--- src/rtl/syn_tle.sv ---
`default_nettype none
// syn_tle: pipelined signed matrix multiply-accumulate D = A*B + C, with an optional
// dual-lane half-precision mode. Rev 1.0
module syn_tle #(
  parameter int M            = 2,
  parameter int N            = 2,
  parameter int K            = 2,
  parameter int P            = 8,
  parameter int PIPESTAGES   = 2,
  parameter int TREE         = 0,
  parameter int CONFIGURABLE = 0
) (
  input  logic                  clk_i,
  input  logic                  rst_ni,
  input  logic signed [P-1:0]   A_i [M][K],
  input  logic signed [P-1:0]   B_i [K][N],
  input  logic signed [4*P-1:0] C_i [M][N],
  input  logic                  valid_i,
  output logic                  ready_o,
  output logic signed [4*P-1:0] D_o [M][N],
  output logic                  valid_o,
  input  logic                  ready_i,
  input  logic                  halvedPrecision
);
  localparam int W = 4 * P;
  localparam int L = 2 * P;
  localparam int H = P / 2;

  // In half mode the two 2P-bit lanes add independently so no carry crosses.
  function automatic logic [W-1:0] lane_add(input logic [W-1:0] a, input logic [W-1:0] b,
                                            input logic half);
    logic [W-1:0] s;
    if (half) begin
      s[L-1:0] = a[L-1:0] + b[L-1:0];
      s[W-1:L] = a[W-1:L] + b[W-1:L];
    end else begin
      s = a + b;
    end
    return s;
  endfunction

  function automatic logic [W-1:0] mul(input logic [P-1:0] a, input logic [P-1:0] b,
                                       input logic half);
    logic [W-1:0] ea, eb;
    logic [L-1:0] al, bl, ah, bh, pl, ph;
    ea = {{(W-P){a[P-1]}}, a};
    eb = {{(W-P){b[P-1]}}, b};
    al = {{(L-H){a[H-1]}}, a[H-1:0]};
    bl = {{(L-H){b[H-1]}}, b[H-1:0]};
    ah = {{(L-H){a[P-1]}}, a[P-1:H]};
    bh = {{(L-H){b[P-1]}}, b[P-1:H]};
    pl = al * bl;
    ph = ah * bh;
    return half ? {ph, pl} : ea * eb;
  endfunction

  logic         half_mode;
  logic [W-1:0] sum_d [M][N];

  assign half_mode = (CONFIGURABLE != 0) && halvedPrecision;

  generate
    if (TREE != 0) begin : g_tree
      always_comb begin
        logic [W-1:0] t [K];
        int           span;
        for (int m = 0; m < M; m++) begin
          for (int n = 0; n < N; n++) begin
            for (int k = 0; k < K; k++) t[k] = mul(A_i[m][k], B_i[k][n], half_mode);
            span = K;
            // Pairwise in-place reduction; an odd leftover passes through to the next level.
            for (int lvl = 0; lvl < $clog2(K); lvl++) begin
              for (int i = 0; i < (K + 1) / 2; i++) begin
                if (2 * i + 1 < span)  t[i] = lane_add(t[2*i], t[2*i+1], half_mode);
                else if (2 * i < span) t[i] = t[2*i];
              end
              span = (span + 1) / 2;
            end
            sum_d[m][n] = lane_add(t[0], C_i[m][n], half_mode);
          end
        end
      end
    end else begin : g_chain
      always_comb begin
        logic [W-1:0] acc;
        for (int m = 0; m < M; m++) begin
          for (int n = 0; n < N; n++) begin
            acc = C_i[m][n];
            for (int k = 0; k < K; k++)
              acc = lane_add(acc, mul(A_i[m][k], B_i[k][n], half_mode), half_mode);
            sum_d[m][n] = acc;
          end
        end
      end
    end
  endgenerate

  logic [W-1:0] stage_d [PIPESTAGES][M][N];
  logic         stage_v [PIPESTAGES];
  logic         en;

  assign en      = !valid_o || ready_i;
  assign ready_o = en;
  assign valid_o = stage_v[PIPESTAGES-1];

  always_ff @(posedge clk_i or negedge rst_ni) begin
    if (!rst_ni) begin
      for (int s = 0; s < PIPESTAGES; s++) begin
        stage_v[s] <= 1'b0;
        for (int m = 0; m < M; m++)
          for (int n = 0; n < N; n++) stage_d[s][m][n] <= '0;
      end
    end else if (en) begin
      stage_v[0] <= valid_i;
      for (int m = 0; m < M; m++)
        for (int n = 0; n < N; n++) stage_d[0][m][n] <= sum_d[m][n];
      for (int s = 1; s < PIPESTAGES; s++) begin
        stage_v[s] <= stage_v[s-1];
        for (int m = 0; m < M; m++)
          for (int n = 0; n < N; n++) stage_d[s][m][n] <= stage_d[s-1][m][n];
      end
    end
  end

  always_comb begin
    for (int m = 0; m < M; m++)
      for (int n = 0; n < N; n++) D_o[m][n] = stage_d[PIPESTAGES-1][m][n];
  end

endmodule
`default_nettype wire

--- config.mk ---
export PLATFORM = ihp-sg13g2
export DESIGN_NAME = syn_tle
export DESIGN_NICKNAME = d
export VERILOG_FILES = /design/src/rtl/syn_tle.sv
export SDC_FILE = /design/constraint.sdc
export NUM_CORES = 2
export LEC_CHECK = 0
export BUFFER_PORTS_ARGS = -buffer_cell sg13g2_buf_2
export CORE_MARGIN = 25
export CORE_UTILIZATION = 59
export CTS_BUF_LIST = sg13g2_buf_8 sg13g2_buf_16
export DETAILED_ROUTE_END_ITERATION = 12
export GPL_ROUTABILITY_DRIVEN = 1
export HOLD_SLACK_MARGIN = 0.05
export PLACE_DENSITY_LB_ADDON = 0.05
export SYNTH_ARGS = -nofsm -noshare
export SYNTH_HDL_FRONTEND = slang
export SYNTH_SLANG_ARGS = --single-unit
--- constraint.sdc ---
create_clock -name clk_i -period 5.4 [get_ports clk_i]
set_input_delay 0.81 -clock clk_i [delete_from_list [all_inputs] [get_ports clk_i]]
set_output_delay 0.81 -clock clk_i [all_outputs]
set_load 0.01 [all_outputs]
==> run_results.csv <==
group,metric,value,unit
synth,synth_mux_area_frac,0.0381,
setup_path,r2r_end,"D_o[42]$_DFFE_PN0P_",
min_path,hold_class,"flip-flop to flip-flop",
clock_tree,htree_levels,3,
min_path,hold_path_startpoint,"stage_d[150]$_DFFE_PN0P_",
run_status,violations,"setup timing",
synth,synth_cell_types,43,
die,die_y,449,um
sta,clock_skew,10.5,ps
die,tap_cells,0,
global_route,grt-ovfl-total,0,
place,gp_congestion,0.566,
synth,ys_seq_area_frac,0.135,
finish,final_area,118000,um2
synth,synth_comb_area_leader,"simple AND/OR/NAND/NOR gates",
clock_tree,insertion_delay,270,ps
setup_path,critPathArrivalTime,6250,ps
finish,drive_gt1_frac,0.115,
synth,ys_ff_latch,258,
setup_path,cpMostUsedCell,"o21ai_1",
synth,synth_area,93800,um2
place,dp_hpwl,200,mm
global_route,antenna_found_initial,2,
power_and_ir_drop,ir_drop,45.4,mV
sta,maxSlewViolCount,0,
clock_tree,clkSlewWorstSetupHoldPaths,20,ps
run_status,outcome,"complete, but fails checks",
clock_tree,clock_sinks,258,
setup_path,worst_path_largest_cell_delay,280,ps
global_route,grt_first_pass_wirelength,385,mm
drt,routed_wl,251,mm
die,ios,327,
sta,setup_slack,-716,ps
synth,syn-mean-instance-area,11.7,um2
drt,vias,63900,
synth,synth_compound_area_frac,0.208,
power_and_ir_drop,powerDensity,277,nW/um2
global_route,grt_pass1_vias,59700,
clock_tree,cts_tree,"done",
sta,max_slew_margin,0.801,
global_route,grtUsageTotal,0.155,
drt,drtIter0Drc,4816,
synth,yosys_warnings,1,
clock_tree,cts_buffer_depth,3,
finish,area_delta_synth_final,26.0,%
sta,tightest_slew,498,ps
synth,synthXorXnorAreaFrac,0.184,
finish,layout_commonest_cell,"buf_1",
setup_path,worstReg2RegStart,"valid_o$_DFFE_PN0P_",
synth,synth_simple_gate_area_frac,0.278,
drt,wire_per_inst,23.2,um
clock_tree,root_buffer,"buf_16",
job,cap_violations,0,
sta,report.final.setup_viol,41,
sta,fin_crit_sh,1.13,
sta,finalCriticalPeriod,6120,ps
setup_path,cpMaxStageDelayCell,"a221oi_1",
sta,fanout_violations,0,
die,coreArea,158000,um2
finish,antenna_cells,0,
finish,final_util,0.748,
place,dp_cells,10200,
setup_path,path_max_fanout,5,
die,rows,105,
sta,max_freq,164,MHz
synth,synthCells,8050,
place,io_buffers,325,
place,place_area,108000,um2
sta,rsz0062_at_grt,"true",
clock_tree,cts_hold_buf,0,
setup_path,end_kind,"flip-flop",
drt,via_per_inst,5.90,
setup_path,worstPathRequired,5540,ps
global_route,grt_max_degree,9,
drt,dr.pass1.iters,7,
clock_tree,cts_buffers,42,
finish,finalNetCount,11000,
synth,synth_top_flop_cell,"dfrbpq_1",
drt,drc_errors,0,
setup_path,path_class,"primary input to flip-flop",
finish,final_cell_mix,"3005 x buf_1, 906 x xnor2_1, 891 x nand2_1, 806 x o21ai_1, 631 x buf_2",
setup_path,crit_start,"A_i[10]",
drt,ant_nets,0,
setup_path,crit_path_start_kind,"primary input",
die,dieArea,201000,um2
min_path,worstHoldEndpoint,"stage_d[150]$_DFFE_PN0P_",
setup_path,reg2reg_depth,9,
setup_path,reg2reg_slack,3270,ps
synth,synth_fp_nets,8247,
sta,finalHoldViolCount,0,
die,dieWidth,449,um
die,start_util,0.594,
power_and_ir_drop,power_leakage,3260,nW
finish,stdcell_count,10800,
min_path,hold_depth,2,
==> critical path: cells and delay by family <==
family / cells / cell delay [ps]
muxes: 1 / 160
AOI/OAI and AO/OA: 16 / 1920
xor gates and xnor gates: 6 / 900
buffers and inverters: 14 / 1370
and+or+nand+nor: 9 / 1130
==> cell usage after synthesis (195+ instances only) <==
cell type | n | share of area
a21oi_1 | 572 | 0.055
a22oi_1 | 200 | 0.023
and2_1 | 237 | 0.023
buf_1 | 659 | 0.051
buf_2 | 241 | 0.023
dfrbpq_1 | 258 | 0.13
inv_1 | 220 | 0.013
mux2_1 | 195 | 0.038
nand2_1 | 935 | 0.072
nand3_1 | 240 | 0.023
nor2_1 | 596 | 0.046
o21ai_1 | 806 | 0.078
xnor2_1 | 906 | 0.14
xor2_1 | 282 | 0.044
==> state kept, by name, indices dropped and copies added (netlist names) <==
signal and count:
D_o 128, stage_d 128, stage_v 1, valid_o 1
==> through the flow <==
stage          setup WS (ps)  TNS (ps)  power, W  hold WS [ps]
2_1_floorplan          -60.5      -103    0.0189           262
3_3_place_gp            -505    -10060    0.0263           268
3_5_place_dp            -806    -19090    0.0269           276
4_1_cts                 -195     -2670    0.0315           275
5_1_grt                 -932    -26590    0.0353           293
6_report                -716    -13210    0.0328           282
==> report_power, final <==
group / switching (W) / internal (W)
clock network: 0.000610 / 0.00134
logic: 0.0139 / 0.0123
registers: 0.000407 / 0.00419
total: 0.0150 / 0.0178
==> area by class of cell <==
| class | instances | area [um2] |
|---|---|---|
| Clock buffer | 50 | 2270 |
| Timing Repair Buffer | 3936 | 34700 |
| Inverter | 233 | 1300 |
| Sequential cell | 258 | 12600 |
| Multi-Input combinational cell | 6358 | 67300 |
| Fill cell | 7908 | 39800 |
==> routing by layer <==
| layer | GRT usage | vias to the layer above | routed length, um |
|---|---|---|---|
| Metal1 | - | 32400 | - |
| Metal2 | 0.368 | 28400 | 120000 |
| Metal3 | 0.245 | 3041 | 110000 |
| Metal4 | 0.0194 | 43 | 21700 |
| Metal5 | 0 | - | 163 |
==> worst max path at each step <==
stage | endpoint | slack, ps | depth (start not counted)
floorplan | stage_d[223]$_DFFE_PN0P_ | -60 | 43
global placement | stage_d[191]$_DFFE_PN0P_ | -500 | 41
detailed placement | stage_d[223]$_DFFE_PN0P_ | -810 | 41
CTS | stage_d[255]$_DFFE_PN0P_ | -190 | 40
global route | stage_d[191]$_DFFE_PN0P_ | -930 | 48
finish | stage_d[191]$_DFFE_PN0P_ | -720 | 46
==> cell families after synthesis <==
| logic type | Yosys count |
|---|---|
| AOI/OAI and AO/OA | 1936 |
| xor gates and xnor gates | 1188 |
| buffers and inverters | 1434 |
| DFF | 258 |
| muxes | 196 |
| and+or+nand+nor | 3038 |
==> what timing repair did <==
item,CTS,global route
endpoints found under the setup margin,31,56
setup buffers,600,253
cloned,0,0
gates resized for setup,259,290
pin swaps,317,373
(Power assumes the default switching activity.)
